$ cat config.mk
export PLATFORM = ihp-sg13g2
export DESIGN_NAME = fetch_unit
export DESIGN_NICKNAME = d
export VERILOG_FILES = /design/src/rtl/pc_one_pkg.sv /design/src/rtl/fetch_skid_buf.sv /design/src/rtl/fetch_unit.sv
export SDC_FILE = /design/constraint.sdc
export NUM_CORES = 1
export LEC_CHECK = 0
export ABC_CLOCK_PERIOD_IN_PS = 1850
export BUFFER_PORTS_ARGS = -buffer_cell sg13g2_buf_1
export CAP_MARGIN = 20
export CELL_PAD_IN_SITES_DETAIL_PLACEMENT = 2
export CELL_PAD_IN_SITES_GLOBAL_PLACEMENT = 2
export CORE_ASPECT_RATIO = 1.4
export CORE_MARGIN = 20
export CORE_UTILIZATION = 36
export DETAILED_ROUTE_END_ITERATION = 8
export PLACE_DENSITY_LB_ADDON = 0.1
export SYNTH_ARGS = -nofsm -noshare
export SYNTH_HDL_FRONTEND = slang
export SYNTH_SLANG_ARGS = --single-unit
$ cat constraint.sdc
create_clock -name clk -period 1.85 [get_ports clk]
set_clock_uncertainty 0.2 [all_clocks]
set_input_delay 0.37 -clock clk [delete_from_list [all_inputs] [get_ports clk]]
set_output_delay 0.37 -clock clk [all_outputs]
set_load 0.05 [all_outputs]
$ cat src/rtl/pc_one_pkg.sv
// Shared definitions for the pc-one core front end.
package pc_one_pkg;

    localparam int XLEN    = 32;
    localparam int INSTR_W = 32;

    localparam logic [XLEN-1:0] PC_STEP          = 32'd4;
    localparam logic [XLEN-1:0] DEFAULT_RESET_PC = 32'h0000_0000;

    // One fetched instruction paired with the address it came from.
    typedef struct packed {
        logic [XLEN-1:0]    pc;
        logic [INSTR_W-1:0] instr;
    } fetch_entry_t;

    // Instructions are word aligned; the low two address bits are dropped.
    function automatic logic [XLEN-1:0] align_pc(input logic [XLEN-1:0] addr);
        return addr & ~32'd3;
    endfunction

endpackage

$ cat src/rtl/fetch_skid_buf.sv
// Two-entry FIFO holding fetched {pc, instr} pairs between the ROM and decode.
module fetch_skid_buf
    import pc_one_pkg::*;
(
    input  logic         clk,
    input  logic         rst,
    input  logic         push,
    input  logic         pop,
    input  logic         flush,
    input  fetch_entry_t push_data,
    output fetch_entry_t head,
    output logic [1:0]   count
);

    fetch_entry_t mem [2];
    logic         rd_ptr;
    logic         wr_ptr;

    // Occupancy and pointers; flush wins over a simultaneous push.
    always_ff @(posedge clk or posedge rst) begin
        if (rst) begin
            count  <= 2'd0;
            rd_ptr <= 1'b0;
            wr_ptr <= 1'b0;
        end else if (flush) begin
            count  <= 2'd0;
            rd_ptr <= 1'b0;
            wr_ptr <= 1'b0;
        end else begin
            if (push) wr_ptr <= ~wr_ptr;
            if (pop)  rd_ptr <= ~rd_ptr;
            count <= count + 2'(push) - 2'(pop);
        end
    end

    // Entry storage carries data only, so it needs no reset.
    always_ff @(posedge clk) begin
        if (push && !flush) mem[wr_ptr] <= push_data;
    end

    assign head = mem[rd_ptr];

endmodule

$ cat src/rtl/fetch_unit.sv
// Instruction fetch front end: issues ROM reads, absorbs the one-cycle read
// latency and hands {pc, instr} to decode over valid/ready.
module fetch_unit
    import pc_one_pkg::*;
#(
    parameter logic [XLEN-1:0] RESET_PC = DEFAULT_RESET_PC
)
(
    input  logic                clk,
    input  logic                rst,
    output logic [XLEN-1:0]     imem_addr,
    input  logic [INSTR_W-1:0]  imem_rdata,
    input  logic                redirect_valid,
    input  logic [XLEN-1:0]     redirect_pc,
    output logic                out_valid,
    input  logic                out_ready,
    output logic [XLEN-1:0]     out_pc,
    output logic [INSTR_W-1:0]  out_instr
);

    logic [XLEN-1:0] fetch_pc;
    logic            inflight_v;
    logic [XLEN-1:0] inflight_pc;

    logic [1:0]      count;
    fetch_entry_t    head;
    fetch_entry_t    arrival;
    logic            pop;
    logic            push;
    logic            issue;
    logic [2:0]      occupancy;

    assign pop = out_valid && out_ready;

    // Space after this cycle: buffered + in flight - leaving. A new read is
    // only started when its data is guaranteed a slot two cycles from now.
    assign occupancy = {1'b0, count} + {2'b00, inflight_v} - {2'b00, pop};

    // Issue/redirect decision and the address presented to the ROM.
    always_comb begin
        issue     = (occupancy <= 3'd1);
        imem_addr = fetch_pc;
        if (redirect_valid) begin
            issue     = 1'b1;
            imem_addr = align_pc(redirect_pc);
        end
    end

    // A redirect discards whatever the ROM is returning this cycle.
    assign push          = inflight_v && !redirect_valid;
    assign arrival.pc    = inflight_pc;
    assign arrival.instr = imem_rdata;

    // Fetch pointer and the single outstanding ROM read.
    always_ff @(posedge clk or posedge rst) begin
        if (rst) begin
            fetch_pc    <= RESET_PC;
            inflight_v  <= 1'b0;
            inflight_pc <= RESET_PC;
        end else begin
            inflight_v <= issue;
            if (issue) begin
                inflight_pc <= imem_addr;
                fetch_pc    <= imem_addr + PC_STEP;
            end
        end
    end

    fetch_skid_buf u_skid (
        .clk       (clk),
        .rst       (rst),
        .push      (push),
        .pop       (pop),
        .flush     (redirect_valid),
        .push_data (arrival),
        .head      (head),
        .count     (count)
    );

    // Head of the buffer is presented to decode; zeroed when empty so the
    // outputs read 0 out of reset without resetting the data storage.
    assign out_valid = (count != 2'd0);
    assign out_pc    = out_valid ? head.pc    : '0;
    assign out_instr = out_valid ? head.instr : '0;

endmodule

$ cat ihp-sg13g2_excerpts/config.mk
# Some lines of ihp-sg13g2/config.mk
# The design's config.mk overrides what is set with ?=.
export DONT_USE_CELLS += \
sg13g2_lgcp_1 \
sg13g2_sighold \
sg13g2_slgcp_1 \
sg13g2_dfrbp_2
export IO_PLACER_V ?= Metal2
export IO_PLACER_H ?= Metal3
export MIN_ROUTING_LAYER    ?= Metal2
export MAX_ROUTING_LAYER    ?= Metal5
$ cat ihp-sg13g2_excerpts/tech.lef
# Some lines of ihp-sg13g2/lef/sg13g2_tech.lef
LAYER Metal2
  TYPE ROUTING ;
  DIRECTION VERTICAL ;
  PITCH 0.48 ;
  WIDTH 0.20 ;
END Metal2
LAYER Metal3
  TYPE ROUTING ;
  DIRECTION HORIZONTAL ;
  PITCH 0.42 ;
  WIDTH 0.20 ;
END Metal3
LAYER Metal4
  TYPE ROUTING ;
  DIRECTION VERTICAL ;
  PITCH 0.48 ;
  WIDTH 0.20 ;
END Metal4
LAYER Metal5
  TYPE ROUTING ;
  DIRECTION HORIZONTAL ;
  PITCH 0.42 ;
  WIDTH 0.20 ;
END Metal5
# Some lines of ihp-sg13g2/lef/sg13g2_stdcell.lef
SITE CoreSite
  CLASS CORE ;
  SIZE 0.48 BY 3.78 ;
END CoreSite
$ cat ihp-sg13g2_excerpts/setRC.tcl
# Some lines of ihp-sg13g2/setRC.tcl
# kohm/um and pF/um, for estimates until the routed wires are extracted.
set_layer_rc -layer Metal2 -resistance 2.53519E-03 -capacitance 1.69121E-04
set_layer_rc -layer Metal3 -resistance 1.54329E-03 -capacitance 1.82832E-04
set_layer_rc -layer Metal4 -resistance 6.31424E-04 -capacitance 1.66454E-04
set_layer_rc -layer Metal5 -resistance 6.84051E-04 -capacitance 8.57431E-05
set_wire_rc -signal -resistance 2.07259E-03 -capacitance 1.73072E-04
set_wire_rc -clock -resistance 2.48603E-03 -capacitance 1.44812E-04
$ cat ihp-sg13g2_excerpts/cells.lib
/* Parts of the Liberty data used for synthesis and timing (excerpt, values as in the source).
   Cells: for some kinds of gate, the type with the most instances after synthesis. It also covers
   part of the worst setup path after synthesis. Some of that path's arcs have their delay table,
   with only the index points near the path's slews and loads. The other tables are samples, cut to
   their first index points. Everything else is left out. */
/* ihp-sg13g2/lib/sg13g2_stdcell_typ_1p20V_25C.lib */
library (sg13g2_stdcell_typ_1p20V_25C) {
  delay_model : table_lookup;
  capacitive_load_unit (1,pf);
  leakage_power_unit : "1pW";
  time_unit : "1ns";
  voltage_unit : "1V";
  input_threshold_pct_fall : 50;
  input_threshold_pct_rise : 50;
  nom_temperature : 25;
  nom_voltage : 1.2;
  output_threshold_pct_fall : 50;
  output_threshold_pct_rise : 50;
  slew_lower_threshold_pct_fall : 20;
  slew_lower_threshold_pct_rise : 20;
  slew_upper_threshold_pct_fall : 80;
  slew_upper_threshold_pct_rise : 80;
  operating_conditions (sg13g2_stdcell_typ_1p20V_25C) {
    process : 1;
    temperature : 25;
    voltage : 1.2;
  }
  power_lut_template (POWER_7x7ds1) {
    variable_1 : input_transition_time;
    variable_2 : total_output_net_capacitance;
  }
  lu_table_template (TIMING_DELAY_7x7ds1) {
    variable_1 : input_net_transition;
    variable_2 : total_output_net_capacitance;
  }
  power_lut_template (passive_POWER_7x1ds1) {
    variable_1 : input_transition_time;
  }
  cell (sg13g2_a21oi_1) {
    area : 9.072;
    cell_leakage_power : 114.477;
    pin (Y) {
      direction : "output";
      function : "!((A1*A2)+B1)";
    }
    pin (A1) {
      direction : "input";
      capacitance : 0.00301392;
    }
    pin (A2) {
      direction : "input";
      capacitance : 0.00304949;
    }
    pin (B1) {
      direction : "input";
      capacitance : 0.00287829;
    }
  }
  cell (sg13g2_buf_1) {
    area : 7.2576;
    cell_leakage_power : 110.317;
    pin (X) {
      direction : "output";
      function : "A";
      timing () {
        related_pin : "A";
        timing_sense : positive_unate;
        timing_type : combinational;
        cell_fall (TIMING_DELAY_7x7ds1) {
          index_1 ("0.0186, 0.0966");
          index_2 ("0.0234, 0.039, 0.0648");
          values ( \
            "0.107891, 0.142774, 0.200168", \
            "0.142136, 0.177085, 0.234525" \
          );
        }
      }
    }
    pin (A) {
      direction : "input";
      capacitance : 0.00226339;
    }
  }
  cell (sg13g2_buf_16) {
    area : 45.36;
    pin (X) {
      direction : "output";
      function : "A";
      timing () {
        related_pin : "A";
        timing_sense : positive_unate;
        timing_type : combinational;
        cell_fall (TIMING_DELAY_7x7ds1) {
          index_1 ("0.0186, 0.0966");
          index_2 ("0.001, 0.3744, 0.624");
          values ( \
            "0.0631229, 0.12956, 0.165312", \
            "0.100157, 0.167888, 0.203552" \
          );
        }
      }
    }
    pin (A) {
      direction : "input";
      capacitance : 0.0170499;
    }
  }
  cell (sg13g2_buf_2) {
    area : 9.072;
    pin (X) {
      direction : "output";
      function : "A";
      timing () {
        related_pin : "A";
        timing_sense : positive_unate;
        timing_type : combinational;
        cell_fall (TIMING_DELAY_7x7ds1) {
          index_1 ("0.0186, 0.0966");
          index_2 ("0.001, 0.0468, 0.078");
          values ( \
            "0.0610477, 0.122568, 0.157706", \
            "0.0973287, 0.160149, 0.195372" \
          );
        }
      }
    }
    pin (A) {
      direction : "input";
      capacitance : 0.00261926;
    }
  }
  cell (sg13g2_buf_4) {
    area : 14.5152;
    pin (X) {
      direction : "output";
      function : "A";
      timing () {
        related_pin : "A";
        timing_sense : positive_unate;
        timing_type : combinational;
        cell_fall (TIMING_DELAY_7x7ds1) {
          index_1 ("0.0186, 0.0966");
          index_2 ("0.001, 0.0936, 0.156");
          values ( \
            "0.0624446, 0.126646, 0.162059", \
            "0.0998451, 0.165055, 0.200625" \
          );
        }
      }
    }
    pin (A) {
      direction : "input";
      capacitance : 0.00370215;
    }
  }
  cell (sg13g2_dfrbpq_1) {
    area : 48.9888;
    cell_leakage_power : 510.516;
    pin (Q) {
      direction : "output";
      function : "IQ";
    }
    pin (CLK) {
      direction : "input";
      capacitance : 0.00276968;
      internal_power () {
        rise_power (passive_POWER_7x1ds1) {
          index_1 ("0.0186, 0.0966");
          values ( \
            "0.0110468, 0.0106605" \
          );
        }
      }
    }
    pin (D) {
      direction : "input";
      capacitance : 0.00141962;
    }
    pin (RESET_B) {
      direction : "input";
      capacitance : 0.00508666;
    }
    ff (IQ,IQN) {
      clear : "RESET_B'";
      clocked_on : "CLK";
      next_state : "D";
    }
  }
  cell (sg13g2_mux2_1) {
    area : 18.144;
    cell_leakage_power : 246.339;
    pin (X) {
      direction : "output";
      function : "(!S*A0)+(S*A1)";
      internal_power () {
        related_pin : "S";
        rise_power (POWER_7x7ds1) {
          index_1 ("0.0186, 0.0966, 0.174");
          index_2 ("0.001, 0.0234");
          values ( \
            "0.00907677, 0.00945737", \
            "0.00898543, 0.00934673", \
            "0.00895423, 0.00924473" \
          );
        }
      }
    }
    pin (A0) {
      direction : "input";
      capacitance : 0.00278055;
    }
    pin (A1) {
      direction : "input";
      capacitance : 0.00288461;
    }
    pin (S) {
      direction : "input";
      capacitance : 0.00505031;
    }
  }
  cell (sg13g2_nand2_1) {
    area : 7.2576;
    cell_leakage_power : 81.2456;
    pin (Y) {
      direction : "output";
      function : "!(A*B)";
    }
    pin (A) {
      direction : "input";
      capacitance : 0.00288593;
    }
    pin (B) {
      direction : "input";
      capacitance : 0.00297812;
    }
  }
  cell (sg13g2_nor2b_1) {
    area : 9.072;
    pin (Y) {
      direction : "output";
      function : "!(A+!B_N)";
      timing () {
        related_pin : "A";
        timing_sense : negative_unate;
        timing_type : combinational;
        cell_rise (TIMING_DELAY_7x7ds1) {
          index_1 ("0.0186, 0.0966, 0.174");
          index_2 ("0.039, 0.0648");
          values ( \
            "0.258256, 0.406608", \
            "0.293643, 0.442558", \
            "0.328509, 0.477004" \
          );
        }
      }
    }
    pin (A) {
      direction : "input";
      capacitance : 0.00292348;
    }
    pin (B_N) {
      direction : "input";
      capacitance : 0.00226593;
    }
  }
}
### The excerpt's cells in the synthesized netlist

Instances and area
* dfrbpq_1: count 195, area of all instances 9552.8 um^2
* mux2_1: count 179, area of all instances 3247.8 um^2
* nand2_1: count 100, area of all instances 725.8 um^2
* a21oi_1: count 92, area of all instances 834.6 um^2
* buf_1: count 49, area of all instances 355.6 um^2
* buf_2: count 16, area of all instances 145.2 um^2
* nor2b_1: count 8, area of all instances 72.6 um^2
* buf_4: count 3, area of all instances 43.5 um^2
* buf_16: count 2, area of all instances 90.7 um^2
* types not in the excerpt (17): count 204, area of all instances 1994.0 um^2
* total: count 848, area of all instances 17062.6 um^2

### Worst setup path after synthesis, arc by arc

Ideal clock, no wire load.

* path type: input port to output port
* arrival at the input port: 0.3700 ns

Arc by arc
* buf_16: pins A -> X, edge in and out fall -> fall, input slew 0.0000 ns, fanout 10, output load 0.0541 pF, arc delay 0.0637 ns, arrival at the output 0.4337 ns
* buf_16: pins A -> X, edge in and out fall -> fall, input slew 0.0254 ns, fanout 10, output load 0.0326 pF, arc delay 0.0720 ns, arrival at the output 0.5057 ns
* buf_4: pins A -> X, edge in and out fall -> fall, input slew 0.0223 ns, fanout 10, output load 0.0387 pF, arc delay 0.0904 ns, arrival at the output 0.5961 ns
* buf_2: pins A -> X, edge in and out fall -> fall, input slew 0.0439 ns, fanout 10, output load 0.0374 pF, arc delay 0.1221 ns, arrival at the output 0.7182 ns
* buf_2: pins A -> X, edge in and out fall -> fall, input slew 0.0688 ns, fanout 10, output load 0.0430 pF, arc delay 0.1415 ns, arrival at the output 0.8597 ns
* buf_1: pins A -> X, edge in and out fall -> fall, input slew 0.0769 ns, fanout 10, output load 0.0294 pF, arc delay 0.1470 ns, arrival at the output 1.0067 ns
* nor2b_1: pins A -> Y, edge in and out fall -> rise, input slew 0.0981 ns, fanout 1, output load 0.0500 pF, arc delay 0.3578 ns, arrival at the output 1.3645 ns

* data arrival time: 1.3645 ns
* data required time: 1.2800 ns
* path slack: -0.0845 ns

==> impl_metrics.csv <==
group,metric,value,unit
route,first_iter_violations,219,
pwr,clockPowerShare,23.1,%
critical_path,setup.worst_path.class,"in -> out",
sta,rsz0062_at_grt,"true",
critical_path,reg2reg_slack,280,ps
logic_synthesis,postSynthAreaPerCell,20.1,sq um
cts,cts_made_buffers,49,
pwr,combPwrFrac,27.4,%
sta,maxSlewViolCount,0,
outcome,status,"complete, but fails checks",
sta,holdWs,30.7,ps
place,port_buffers,162,
pwr,max-vdd-ir-drop,7160,uV
logic_synthesis,seq_area_frac_synth,56.0,%
sta,hold_viol_final,0,
die,rows,67,
global_route,gr-total-overflow,0,
logic_synthesis,synthFlopType,"dfrbpq_1",
place,dp_slack,-173,ps
pwr,power,16800,uW
sta,relSlewSlack,90.3,%
die,die_x,224,microns
global_route,grt_max_degree,17,
critical_path,path_max_fanout,8,
layout,layout_commonest_cell,"dfrbpq_1",
layout,fillers,2738,
die,die_area,66700,sq um
pwr,p_sw,4160,uW
route,dr_wl_metal4,151,microns
sta,tns,0,ps
critical_path,path_buf_inv,6,
sta,drv_fanout,1,
critical_path,required,1280,ps
route,post_drt_wl_per_cell,29.4,microns
sta,worst_slew_pin_slew,244,ps
min_path,hold_path_class,"in -> reg",
global_route,grt_pass1_wl,59.0,mm
logic_synthesis,synth-seq-cells,195,
route,wl_metal2,22.3,mm
pwr,power.density,704,nW/um^2
layout,area_growth,40.3,%
route,drt_pass1_iterations,4,
critical_path,cp_slowest_cell,"mux2_2",
layout,n_antenna_cell,0,
critical_path,path_delay_family,"buffers and inverters",
die,fp.coreArea,46400,sq um
critical_path,cp_cell_sequence,"buf_2, buf_8, buf_16, buf_2, mux2_2, buf_1, buf_8",
sta,fmax,567,MHz
logic_synthesis,synth_cells,848,
layout,final_cell_mix,"dfrbpq_1, mux2_1, buf_1, buf_8, tiehi",
layout,fin_nets,1373,
route,drtAntennaViolNets,0,
route,routed-wl-metal3,16.0,mm
cts,root_buffer,"buf_8",
cts,clkTransAtPathRegs,30,ps
sta,finalCritPeriodShare,95.4,%
die,io_pins,165,
global_route,antenna_found_initial,0,
cts,h-tree-depth,5,
job,drv_cap,0,
place,dpl.hpwl,29.7,mm
die,tapcell.inserted,0,
sta,setup_viol_count_final,0,
place,gp_congestion,0.539,
route,drc,0,
die,fp.dieH,298,microns
logic_synthesis,synth_area,17100,sq um
cts,cts_sinks,195,
layout,multiInputGateArea,6980,sq um
critical_path,crit_path_end_kind,"output port",
logic_synthesis,yosysWarnings,1,
route,drt_wl_total,38.4,mm
critical_path,critical_path_arrival,1190,ps
layout,utilization,51.6,%
logic_synthesis,synth_cell_types,26,
layout,drive_gt1_share,20.0,%
outcome,violations,"fanout limit",
sta,setup_slack,85.7,ps
cts,clk_path_buf_depth,3,
route,num_vias,7035,
layout,final-seq-area,9560,sq um
pwr,intPower,12700,uW
die,initial_core_util,36.7,%
global_route,globalRouteTotalUtil,7.71,%
critical_path,start_kind,"input port",
critical_path,critPathMaxStageDelay,240,ps
pwr,pwr-share-seq,49.5,%
global_route,grt_pass1_vias,8050,
cts,tritoncts,"built",
sta,finalCriticalPeriod,1760,ps
pwr,swShare,24.7,%
cts,clk_latency,380,ps
pwr,p_leak,1.60,uW
route,vias_per_cell,5.39,
power by group through the flow:
stage | Clock (uW) | Combinational, uW | Sequential, uW
5_1_grt | 4130 | 4960 | 8470
2_1_floorplan | 0 | 2730 | 8160
6_report | 3890 | 4620 | 8330
4_1_cts | 3960 | 4570 | 8360
3_5_place_dp | 0 | 4400 | 8400
3_3_place_gp | 0 | 4320 | 8350
routing by layer:
layer	vias to the layer above	global-route usage (%)	share of wire [%]
Metal5	-	0	0
Metal1	3841	-	-
Metal4	0	0	0.39
Metal2	3171	20.2	58
Metal3	23	11.6	42
Yosys cell counts, drive strengths merged, types with 7 or more instances:
library cell	count	share of area, %
nand2	100	4.3
inv	11	0.35
a21oi	92	4.9
o21ai	21	1.1
buf	70	3.7
nand3	7	0.37
xnor2	21	1.8
nor3	12	0.64
xor2	8	0.68
nor2b	8	0.43
nor2	28	1.2
nand4	10	0.64
mux2	179	19
nand2b	70	3.7
dfrbpq	195	56
path summary, 6_finish.rpt:
kind                                 from                 to  depth (start not counted)
setup / recovery           redirect_valid      imem_addr[28]                          7
hold / removal             imem_rdata[22]  u_skid.mem[1][22]                          2
setup reg to reg             fetch_pc[10]       fetch_pc[31]                          8
hold reg to reg              fetch_pc[30]       fetch_pc[30]                          2
max in group asynchronous             rst    inflight_pc[18]                          4
min in group asynchronous             rst    inflight_pc[13]                          3
cell families (layout without fill, tap and decap cells):
logic type                after synthesis  count (layout)  synth area share, %
other                                   1             128               0.0425
AOI/OAI and AO/OA                     116             116                 6.24
buffers and inverters                  81             412                 4.07
muxes                                 179             179                 19.0
xor gates and xnor gates               29              29                 2.47
and+or+nand+nor                       247             247                 12.2
DFF                                   195             195                 56.0
flip-flops by register name, indices dropped and copies added (netlist names):
signal / count
u_skid.count: 2
u_skid.mem: 128
inflight_v: 1
u_skid.wr_ptr: 1
fetch_pc: 32
u_skid.rd_ptr: 1
inflight_pc: 30
what timing repair did:
item	in CTS	in global routing
pin swaps	1	7
setup buffers	0	1
hold buffers	31	0
endpoints found under the setup margin	61	57
endpoints found under the hold margin	60	0
resized for setup	56	47
area by class of cell:
class | count | area share [%]
inverters | 11 | 0.258
repair buffers | 349 | 20.4
multi-input cells | 571 | 29.2
flip-flops and latches | 195 | 39.9
clock buffers | 49 | 6.28
tie cells | 128 | 3.88
clock inverters | 3 | 0.0682
through the flow:
step           std cells  instance area, sq um
6_report            1306                 23900
5_1_grt             1306                 23900
4_1_cts             1305                 23700
3_5_place_dp        1222                 21400
3_3_place_gp        1222                 21400
2_1_floorplan        975                 18000
Note: power is estimated with default switching activity, not from simulation.
